===== src/rtl/aca_csu_err_corr_if.sv =====
// Handshake/data bundle between the ACA-CSU error corrector and its producer/consumer.
// ACA_CONSIST_CHK_EN adds the sum_mismatch signal.
interface aca_csu_err_corr_if #(
    parameter int WIDTH = 32,
    parameter int BLK   = 4,
    parameter int CNTW  = 4
);
    localparam int NBLK = WIDTH / BLK;

    logic             in_valid;
    logic             in_ready;
    logic [WIDTH-1:0] a;
    logic [WIDTH-1:0] b;
    logic [WIDTH:0]   approx_sum;
    logic             out_valid;
    logic             out_ready;
    logic [WIDTH:0]   corr_sum;
    logic [NBLK-1:0]  err_mask;
    logic             err_flag;
    logic [CNTW-1:0]  err_count;
`ifdef ACA_CONSIST_CHK_EN
    logic             sum_mismatch;
`endif

    modport master (
        output in_valid, a, b, approx_sum, out_ready,
        input  in_ready, out_valid, corr_sum, err_mask, err_flag, err_count
`ifdef ACA_CONSIST_CHK_EN
        , input sum_mismatch
`endif
    );

    modport slave (
        input  in_valid, a, b, approx_sum, out_ready,
        output in_ready, out_valid, corr_sum, err_mask, err_flag, err_count
`ifdef ACA_CONSIST_CHK_EN
        , output sum_mismatch
`endif
    );
endinterface


===== src/rtl/aca_csu_err_corr.sv =====
// Block-serial error detector/corrector for the ACA-CSU approximate adder.
// Define ACA_CONSIST_CHK_EN to also cross-check approx_sum against the speculated carries.
module aca_csu_err_corr #(
    parameter int WIDTH = 32,
    parameter int BLK   = 4,
    parameter int CNTW  = 4
) (
    input  logic                clk,
    input  logic                rst,
    aca_csu_err_corr_if.slave   bus
);
    localparam int NBLK = WIDTH / BLK;
    localparam int IDXW = $clog2(NBLK);

    typedef enum logic [1:0] {IDLE, SCAN, DONE} state_t;

    state_t           state_q;
    logic             in_ready_q;
    logic             out_valid_q;
    logic [WIDTH-1:0] a_q;
    logic [WIDTH-1:0] b_q;
    logic [IDXW-1:0]  idx_q;
    logic             c_exact_q;
    logic [WIDTH:0]   corr_sum_q;
    logic [NBLK-1:0]  err_mask_q;
    logic [CNTW-1:0]  err_count_q;

    // Per-block propagate/generate and the adder's speculated carry-in, from captured operands.
    logic [NBLK-1:0] blk_p;
    logic [NBLK-1:0] blk_g;
    logic [NBLK-1:0] spec_c;

    for (genvar gi = 0; gi < NBLK; gi++) begin : g_blk
        logic [BLK:0] blk_sum0;
        assign blk_sum0  = {1'b0, a_q[gi*BLK +: BLK]} + {1'b0, b_q[gi*BLK +: BLK]};
        assign blk_g[gi] = blk_sum0[BLK];
        assign blk_p[gi] = &(a_q[gi*BLK +: BLK] ^ b_q[gi*BLK +: BLK]);
    end

    assign spec_c[0] = 1'b0;
    assign spec_c[1] = blk_g[0];
    for (genvar gi = 2; gi < NBLK; gi++) begin : g_spec
        assign spec_c[gi] = blk_p[gi-1] ? (a_q[BLK*(gi-1)-1] & b_q[BLK*(gi-1)-1])
                                        : blk_g[gi-1];
    end

    logic [BLK-1:0] a_blk;
    logic [BLK-1:0] b_blk;
    logic [BLK:0]   blk_sum;
    logic           cur_spec;
    logic           err_bit;
    logic           last_blk;

    assign a_blk    = a_q[idx_q*BLK +: BLK];
    assign b_blk    = b_q[idx_q*BLK +: BLK];
    assign blk_sum  = {1'b0, a_blk} + {1'b0, b_blk} + {{BLK{1'b0}}, c_exact_q};
    assign cur_spec = spec_c[idx_q];
    assign err_bit  = cur_spec ^ c_exact_q;
    assign last_blk = (idx_q == IDXW'(NBLK - 1));

`ifdef ACA_CONSIST_CHK_EN
    logic [WIDTH:0] approx_q;
    logic           sum_mismatch_q;
    logic [BLK:0]   spec_sum;
    logic           blk_mismatch;

    assign spec_sum     = {1'b0, a_blk} + {1'b0, b_blk} + {{BLK{1'b0}}, cur_spec};
    assign blk_mismatch = (spec_sum[BLK-1:0] != approx_q[idx_q*BLK +: BLK]) ||
                          (last_blk && (spec_sum[BLK] != approx_q[WIDTH]));
    assign bus.sum_mismatch = sum_mismatch_q;

    always_ff @(posedge clk or posedge rst) begin
        if (rst) begin
            approx_q       <= '0;
            sum_mismatch_q <= 1'b0;
        end else if (state_q == IDLE && bus.in_valid) begin
            approx_q       <= bus.approx_sum;
            sum_mismatch_q <= 1'b0;
        end else if (state_q == SCAN && blk_mismatch) begin
            sum_mismatch_q <= 1'b1;
        end
    end
`endif

    always_ff @(posedge clk or posedge rst) begin
        if (rst) begin
            state_q     <= IDLE;
            in_ready_q  <= 1'b1;
            out_valid_q <= 1'b0;
            a_q         <= '0;
            b_q         <= '0;
            idx_q       <= '0;
            c_exact_q   <= 1'b0;
            corr_sum_q  <= '0;
            err_mask_q  <= '0;
            err_count_q <= '0;
        end else begin
            case (state_q)
                IDLE: begin
                    if (bus.in_valid) begin
                        a_q         <= bus.a;
                        b_q         <= bus.b;
                        idx_q       <= '0;
                        c_exact_q   <= 1'b0;
                        err_mask_q  <= '0;
                        err_count_q <= '0;
                        in_ready_q  <= 1'b0;
                        state_q     <= SCAN;
                    end
                end
                SCAN: begin
                    corr_sum_q[idx_q*BLK +: BLK] <= blk_sum[BLK-1:0];
                    c_exact_q                    <= blk_sum[BLK];
                    err_mask_q[idx_q]            <= err_bit;
                    err_count_q                  <= err_count_q + CNTW'(err_bit);
                    if (last_blk) begin
                        corr_sum_q[WIDTH] <= blk_sum[BLK];
                        out_valid_q       <= 1'b1;
                        state_q           <= DONE;
                    end else begin
                        idx_q <= idx_q + 1'b1;
                    end
                end
                DONE: begin
                    if (bus.out_ready) begin
                        out_valid_q <= 1'b0;
                        in_ready_q  <= 1'b1;
                        state_q     <= IDLE;
                    end
                end
                default: state_q <= IDLE;
            endcase
        end
    end

    assign bus.in_ready  = in_ready_q;
    assign bus.out_valid = out_valid_q;
    assign bus.corr_sum  = corr_sum_q;
    assign bus.err_mask  = err_mask_q;
    assign bus.err_flag  = |err_mask_q;
    assign bus.err_count = err_count_q;
endmodule

===== src/flat_wrapper.sv =====
// flat-port wrapper written by rule: the top's interface ports become plain ports
module aca_csu_err_corr_flat 
#(
    parameter int WIDTH = 32,
    parameter int BLK   = 4,
    parameter int CNTW  = 4
)
  (clk, rst, bus_in_valid, bus_a, bus_b, bus_approx_sum, bus_out_ready, bus_in_ready, bus_out_valid, bus_corr_sum, bus_err_mask, bus_err_flag, bus_err_count);
  aca_csu_err_corr_if #(.WIDTH(WIDTH), .BLK(BLK), .CNTW(CNTW)) bus_i ();
  input  logic clk;
  input  logic rst;
  input wire logic [$bits(bus_i.in_valid)-1:0] bus_in_valid;
  input wire logic [$bits(bus_i.a)-1:0] bus_a;
  input wire logic [$bits(bus_i.b)-1:0] bus_b;
  input wire logic [$bits(bus_i.approx_sum)-1:0] bus_approx_sum;
  input wire logic [$bits(bus_i.out_ready)-1:0] bus_out_ready;
  output wire logic [$bits(bus_i.in_ready)-1:0] bus_in_ready;
  output wire logic [$bits(bus_i.out_valid)-1:0] bus_out_valid;
  output wire logic [$bits(bus_i.corr_sum)-1:0] bus_corr_sum;
  output wire logic [$bits(bus_i.err_mask)-1:0] bus_err_mask;
  output wire logic [$bits(bus_i.err_flag)-1:0] bus_err_flag;
  output wire logic [$bits(bus_i.err_count)-1:0] bus_err_count;
  assign bus_i.in_valid = bus_in_valid;
  assign bus_i.a = bus_a;
  assign bus_i.b = bus_b;
  assign bus_i.approx_sum = bus_approx_sum;
  assign bus_i.out_ready = bus_out_ready;
  assign bus_in_ready = bus_i.in_ready;
  assign bus_out_valid = bus_i.out_valid;
  assign bus_corr_sum = bus_i.corr_sum;
  assign bus_err_mask = bus_i.err_mask;
  assign bus_err_flag = bus_i.err_flag;
  assign bus_err_count = bus_i.err_count;
  aca_csu_err_corr #(.WIDTH(WIDTH), .BLK(BLK), .CNTW(CNTW)) u_core (.clk(clk), .rst(rst), .bus(bus_i));
endmodule

===== config.mk =====
export PLATFORM = ihp-sg13g2
export DESIGN_NAME = aca_csu_err_corr_flat
export DESIGN_NICKNAME = d
export VERILOG_FILES = /design/src/rtl/aca_csu_err_corr_if.sv /design/src/rtl/aca_csu_err_corr.sv /design/src/flat_wrapper.sv
export SDC_FILE = /design/constraint.sdc
export NUM_CORES = 1
export LEC_CHECK = 0
export BUFFER_PORTS_ARGS = -buffer_cell sg13g2_buf_2
export CORE_UTILIZATION = 35
export DETAILED_ROUTE_END_ITERATION = 10
export PLACE_DENSITY = 0.64
export SKIP_LAST_GASP = 1
export SLEW_MARGIN = 20
export SYNTH_ARGS = -nofsm -noshare
export SYNTH_HDL_FRONTEND = slang
export SYNTH_SLANG_ARGS = --single-unit

===== constraint.sdc =====
create_clock -name clk -period 2.9 [get_ports clk]
set_input_delay 0.435 -clock clk [delete_from_list [all_inputs] [get_ports clk]]
set_output_delay 0.435 -clock clk [all_outputs]
set_load 0.02 [all_outputs]

# Yosys cells after proc, flatten, opt, wreduce, memory -nomap -nowiden
# Index checks and enable logic that the tools add are counted.
dict set report totals {
  ff_bits 117
  inputBits 101
  out_inout_bits 48
}
dict set report op_classes {
  n_addsub 12
  magnitude_cmp 2
  eq_ne 7
  shift 4
  mux 31
  n_bitwise 13
  reduce_logical 18
}
# operator count
set op_table {}
lappend op_table {{32-bit by 6-bit variable part select with 4-bit output} 2}
lappend op_table {{4-bit by 4-bit adder with 5-bit output} 8}
lappend op_table {{5-bit negator with 34-bit output} 1}
lappend op_table {{4-bit by 34-bit variable shift with 33-bit output, first input constant} 1}
lappend op_table {{4-bit by 34-bit variable part select with 33-bit output} 1}
lappend op_table {{33-bit bitwise mux} 1}
lappend op_table {{4-bit AND reduction} 6}
lappend op_table {{4-bit XOR} 6}
lappend op_table {{8-bit case mux with 2 select lines} 1}
lappend op_table {{1-bit two-way mux} 13}
lappend op_table {{3-bit AND reduction} 4}
lappend op_table {{8-bit bitwise mux} 1}
lappend op_table {{8-bit two-way mux} 1}
lappend op_table {{4-bit case mux with 2 select lines} 1}
lappend op_table {{8-bit OR reduction} 1}
lappend op_table {{1-bit bitwise AND} 6}
lappend op_table {{2-bit two-way mux} 3}
lappend op_table {{3-bit two-way mux} 2}
lappend op_table {{2-bit inequality test, second input constant} 3}
lappend op_table {{1-bit case mux with 2 select lines} 3}
lappend op_table {{2-bit case mux with 3 select lines} 1}
lappend op_table {{3-bit case mux with 2 select lines} 1}
lappend op_table {{2-bit nonzero test} 3}
lappend op_table {{5-bit by 1-bit adder with 5-bit output} 1}
lappend op_table {{15 further kinds} 16}

# Depth between registers and ports, before layout
# Gate-level depths: netlist of run 1.
dict set report logic_depth {
  depth_word 8
  depth_mapped 11
  ltp_nobuf 8
}

# Worst setup path before layout of run 1
# OpenSTA, ideal clock, no wires.
dict set report synth_path {
  path_kind {flip-flop to flip-flop}
  start {reg u_core.idx_q[1]}
  end {reg u_core.corr_sum_q[11] (netlist: u_core.bus.corr_sum[11])}
  setup_ns 0.121
  t_arrival_ns 1.357
  setup_slack_ns 1.422
  stages_incl_launch_ff 10
  path_buffers 2
  path_cell_list {dfrbpq_1 > buf_16 > buf_16 > mux4_1 > mux2_2 > nor2_2 > o21ai_1 > o21ai_1 > xnor2_1 > mux2_1}
}
dict set report synth_via {
  elab_chain_len 5
  word_cells_on_any_way 8
}
# item line_no
set synth_rtl {}
lappend synth_rtl {{start: declaration} aca_csu_err_corr.sv:22} ;# logic [IDXW-1:0] idx_q;
lappend synth_rtl {{start signal: assignment} aca_csu_err_corr.sv:121} ;# idx_q <= idx_q + 1'b1;
lappend synth_rtl {{32-bit by 6-bit variable part select with 4-bit output (on tied branches)} {aca_csu_err_corr.sv:54, aca_csu_err_corr.sv:55}}
lappend synth_rtl {{4-bit by 4-bit adder with 5-bit output} aca_csu_err_corr.sv:56} ;# assign blk_sum = {1'b0, a_blk} + {1'b0, b_blk} + {{BLK{1'b0}}, c_exact_q};
lappend synth_rtl {{5-bit by 1-bit adder with 5-bit output} aca_csu_err_corr.sv:56}
lappend synth_rtl {{4-bit by 34-bit variable part select with 33-bit output} aca_csu_err_corr.sv:112} ;# corr_sum_q[idx_q*BLK +: BLK] <= blk_sum[BLK-1:0];
lappend synth_rtl {{33-bit bitwise mux *} aca_csu_err_corr.sv:112}
lappend synth_rtl {{end signal: indexed assignment} aca_csu_err_corr.sv:112}
lappend synth_rtl {{end signal: indexed assignment} aca_csu_err_corr.sv:117} ;# corr_sum_q[WIDTH] <= blk_sum[BLK];
lappend synth_rtl {{end: declaration} aca_csu_err_corr.sv:24} ;# logic [WIDTH:0] corr_sum_q;
# Mark *: on every way between the ends. The rest lies on a longest branch, timed or not.
# A chain may end at the register's enable or synchronous reset.

# Final worst setup path of run 1
dict set report layout_path {
  start {reg u_core.idx_q[1]}
  end {reg u_core.corr_sum_q[15] (netlist: u_core.bus.corr_sum[15])}
}
# The elaborated chain is that of the path after synthesis.

==> flow_summary.ini, run 1 <==
[logic_synthesis]
synth_ff_type = dfrbpq_1
synth_most_common_cell = dfrbpq_1
synth-seq-cells = 117
yosysTopAreaCellShare_pct = 54.8
ys_top_cells_by_area = dfrbpq_1, mux2_1, mux4_1
synth-compound-area-share_pct = 6.66
syn_area_per_cell_um2 = 21.8
synth_comb_area_leader = multiplexers
synth.area.mux_share_pct = 21.6
synthSimpleGateAreaFrac_pct = 11.9
ys_top_cells_by_count = dfrbpq_1, mux2_1, nor2_1, nand2_1, o21ai_1
synth_area_um2 = 10500
ys_seq_area_share_pct = 54.8
yosys.area_share.xor_xnor_pct = 1.39
synthDistinctLibCells = 37
synth_area_leader_cell = dfrbpq_1
syn_inst = 480
synthesis.nets = 581
ys.warnings.count = 1

[sta]
drv_fanout = 1
tns_ns = 0
fmax_mhz = 466
timing_hold_violations_final = 0
min_period_over_period_pct = 74.0
finalMaxSlewViolations = 0
slew_headroom_pct = 78.8
fin_ws_ns = 0.753
setup_violations = 0
min_period_ns = 2.15
finClkSkew_ns = 0.00619
worst_slew_pin_slew_ns = 0.533
rsz0062_at_grt = no

[critical_path]
worstPathMaxFanout = 8
r2r_start = u_core.idx_q[1]
crit_type = register to register
required_ns = 3.14
cp-end-kind = register
critPathLaunchType = register
worstPathArrival_ns = 2.39
startpoint = u_core.idx_q[1]

[detailed_routing]
drc = 0
totalWireLength_um = 22400
drt-pass1-iter-count = 4
viasPerCell = 6.34
wl_metal3_um = 10300
ant_nets = 0
drt-initial-drc-count = 207
wire_per_inst_um = 33.2
via_count = 4289
wl_metal2_um = 11500
wl_metal4_um = 556

[outcome]
outcome = finished with violations
violations = max-fanout violations

[die]
rows = 45
die_width_um = 208
die_area_um2 = 43200
core_um2 = 29300
ios = 149
initial_core_util_pct = 35.7
die_h_um = 208
tapCellCount = 0

[cts]
cts.sinks = 117
cts_tree = built
cts_made_buffers = 49
cts-resized-gates = 0
cts_hold_buf = 0
clockRootBuffer = buf_8
clockBufferDepth = 3
clk_pin_slew_worst_paths_ns = 0.02
htreeDepth = 5
cts_setup_buffers = 0
clk_latency_ns = 0.37

[placement]
dpl.hpwl_um = 17300
port_buffers = 115
place_inst = 616
gp_congestion = 0.521
dp_slack_ns = 0.753
place_area_um2 = 11500

[layout]
drive_above_1_share_pct = 25.9
stdcell_count = 676
final_area_um2 = 13000
syn_to_final_growth_pct = 24.8
nets = 768
antenna_cells = 0

[grt]
overflow = 0
gr-usage-all-layers_pct = 7.03
grt_pass1_vias = 4676
grt_first_pass_wirelength_um = 33800
antenna_found_initial = 0
grt_max_degree = 17

[run]
drv_cap = 0

[min_path]
worstHoldStart = bus_b[24]
hold_class = primary input to register
layer usage:
layer	global-route usage, %	vias to the layer above	part of all wire (%)
Metal1	-	2217	-
Metal3	11.6	81	46
Metal4	0.0719	2	2.5
Metal5	0	-	0.062
Metal2	16.9	1989	51
metrics by stage:
| step | util [%] | hold WS [ns] |
|---|---|---|
| 2_1_floorplan | - | 0.279 |
| 3_3_place_gp | 39.2 | 0.285 |
| 3_5_place_dp | 39.2 | 0.299 |
| 4_1_cts | 44.5 | 0.230 |
| 5_1_grt | 44.5 | 0.224 |
| 6_report | 44.5 | 0.243 |
kinds of logic after synthesis:
| group | after synthesis |
|---|---|
| buf+inv | 31 |
| simple gates | 146 |
| mux | 107 |
| flops | 117 |
| xor+xnor | 10 |
| compound gates | 69 |
cell usage in the layout (no fill, tap or decap), types with 7 or more instances in the layout:
cell type	Yosys	final
o21ai_1	32	32
and2_1	7	7
xnor2_1	7	7
buf_2	2	117
nor3_1	11	11
dfrbpq_1	117	117
buf_1	9	39
inv_1	11	22
buf_8	1	33
buf_16	3	16
a22oi_1	8	8
mux2_1	90	90
mux4_1	16	16
a21oi_1	16	16
a21o_1	8	8
nor2_1	46	46
nand2_1	42	42
nand3_1	13	13
cell type report:
| class | instances | area, um2 |
|---|---|---|
| fill | 1685 | 16300 |
| sequential | 117 | 5730 |
| multi-input combinational | 332 | 4340 |
| clock buffer | 49 | 1500 |
| timing repair buffer | 156 | 1340 |
| clock inverter | 11 | 59.9 |
| inverter | 11 | 59.9 |
sequential cells by signal, indices dropped and copies added, names as in the netlist:
name / count
u_core.a_q: 32
u_core.state_q: 2
u_core.bus.corr_sum: 33
u_core.bus.err_count: 4
u_core.idx_q: 3
u_core.c_exact_q: 1
u_core.bus.err_mask: 8
u_core.bus.in_ready: 1
u_core.b_q: 32
u_core.bus.out_valid: 1
critical path, stage by stage (launching register included):
cell	delay, ns
dfrbpq_1	0.27
buf_1	0.27
mux4_1	0.34
nor2_1	0.10
nor3_2	0.05
nor2_2	0.08
o21ai_1	0.12
o21ai_1	0.17
xnor2_1	0.43
mux2_1	0.19
final timing paths:
kind                                      endpoint  slack [ns]  depth (start not counted)
setup / recovery           u_core.bus.corr_sum[15]        0.75                          9
hold / removal                      u_core.b_q[24]        0.24                          3
setup reg to reg           u_core.bus.corr_sum[15]        0.75                          9
hold reg to reg               u_core.bus.out_valid        0.30                          2
max in group asynchronous   u_core.bus.err_mask[3]        1.71                          5
min in group asynchronous            u_core.b_q[1]        0.46                          2
Power of run 1 is not shown: default switching activity piles up to over one toggle a cycle in this logic, so the estimate is an artifact.
==> run 2, diff against run 1 <==
- PLACE_DENSITY: 0.64 -> 0.67
- clock period: 2.9 -> 1.8 ns (I/O delays scaled with it)
==> run 2 against run 1 <==
Effect of this change:
- the flow still finishes with violations (max-fanout violations)
- register-to-register slack got worse by 0.61 ns
- global-route usage rose by 0.12 points
- clock skew rose by 0.0048 ns
- sequential share of layout area fell by 0.49 points
- wire length rose by 1.5%
- worst setup slack got worse by 0.61 ns
- count of clock-buffer cells in the layout did not move
- final cell count rose by 1.9%
- largest cell class unchanged
==> flow_summary.ini, run 2 (synthesis results as in run 1) <==
[outcome]
outcome = finished with violations
violations = max-fanout violations

[cts]
clk_pin_slew_worst_paths_ns = 0.02
cts-resized-gates = 0
clk_latency_ns = 0.37
cts_tree = built
cts_setup_buffers = 0
htreeDepth = 5
cts_hold_buf = 0
cts_made_buffers = 49
clockBufferDepth = 3
cts.sinks = 117
clockRootBuffer = buf_8

[critical_path]
worstPathArrival_ns = 1.90
worstReg2RegEnd = u_core.bus.corr_sum[27]
crit_family = multiplexers
path_cells = mux4_1 -> nor2_1 -> nor3_2 -> nor2_2 -> o21ai_1 -> o21ai_1 -> xnor2_1 -> buf_4 -> mux2_1
crit_buf_inv = 1
path_common_cell = o21ai_1
crit_path_max_incr_delay_ns = 0.33
critPathSlowestCell = mux4_1
cp-end-kind = register
required_ns = 2.05
critPathLaunchType = register
worstPathMaxFanout = 8
r2r_start = u_core.idx_q[2]
worst-r2r-cell-count = 9
crit_type = register to register
r2r_slack_ns = 0.14

[layout]
largest_reg_flops = 33
final_common_cell = buf_2
syn_to_final_growth_pct = 26.3
drive_above_1_share_pct = 27.4
postLayoutCoreUtil_pct = 45.0
antenna_cells = 0
layout_common_cells = buf_2, dfrbpq_1, mux2_1
nFillCells = 1719
nets = 781

[grt]
grt_pass1_vias = 4683
gr-usage-all-layers_pct = 7.14
grt_max_degree = 17
antenna_found_initial = 0
grt_first_pass_wirelength_um = 34400
overflow = 0

[min_path]
min_to = u_core.state_q[1]
worstHoldStart = bus_out_ready
min_delay_path_depth = 2
hold_class = primary input to register

[sta]
fmax_mhz = 603
tns_ns = 0
min_period_over_period_pct = 92.1
setup_violations = 0
min_period_ns = 1.66
finalMaxSlewViolations = 0
timing_hold_violations_final = 0
drv_fanout = 1
fin_ws_ns = 0.143
worst_slew_pin_slew_ns = 0.472
rsz0062_at_grt = no
slew_headroom_pct = 81.2
finClkSkew_ns = 0.0110

[detailed_routing]
totalWireLength_um = 22800
viasPerCell = 6.29
drt-pass1-iter-count = 4
drc = 0
ant_nets = 0
drt-initial-drc-count = 188
wire_per_inst_um = 33.0
via_count = 4331

[placement]
port_buffers = 115
dpl.hpwl_um = 17600
gp_congestion = 0.521
dp_slack_ns = 0.0349

[die]
rows = 45
die_width_um = 208
tapCellCount = 0
die_area_um2 = 43200
core_um2 = 29300
initial_core_util_pct = 35.7
die_h_um = 208
ios = 149

[run]
drv_cap = 0
[run 2: changes by cell type in the layout (fill, tap and decap cells not counted), moves of 2 or more]
cell | previous run | this run
dfrbpq_1 | 117 | 115
dfrbpq_2 | 0 | 2
buf_2 | 117 | 123
buf_1 | 39 | 41
buf_4 | 0 | 4
[run 2: stage by stage]
stage / hold slack [ns] / instances / cell area [um2]
after detailed placement: 0.289 / 629 / 11600
after global routing: 0.0481 / 689 / 13200
after floorplan: 0.279 / 480 / 10500
final: 0.0691 / 689 / 13200
after CTS: 0.0516 / 689 / 13200
after global placement: 0.286 / 629 / 11600
[run 2: how the worst max path moves through the flow]
| stage | from | end | slack (ns) | cells after the start |
|---|---|---|---|---|
| 3_3_place_gp | u_core.idx_q[0] | u_core.bus.corr_sum[7] | 0.08 | 9 |
| 4_1_cts | u_core.idx_q[1] | u_core.bus.err_count[1] | 0.04 | 10 |
| 3_5_place_dp | u_core.idx_q[0] | u_core.bus.corr_sum[27] | 0.03 | 9 |
| 6_report | u_core.idx_q[2] | u_core.bus.corr_sum[27] | 0.14 | 9 |
| 2_1_floorplan | rst | u_core.a_q[0] | 0.30 | 1 |
| 5_1_grt | u_core.idx_q[1] | u_core.bus.err_count[1] | 0.007 | 10 |
[run 2: layer usage]
layer / GRT usage [%] / routed length [um] / vias to the layer above
Metal1: - / - / 2240
Metal2: 18.0 / 12200 / 2013
Metal3: 11.3 / 10100 / 78
Metal4: 0.0206 / 458 / 0
Metal5: 0 / 0 / -
[run 2: cell type report]
cell class / instances / area [um2] / area share, %
flip-flops and latches: 117 / 5740 / 43.5
multi-input cells: 332 / 4340 / 32.9
clock buffers: 49 / 1500 / 11.4
repair buffers: 169 / 1500 / 11.3
inverters: 11 / 61.7 / 0.467
clock inverters: 11 / 59.9 / 0.454
Power of run 2 is left out for the same reason.
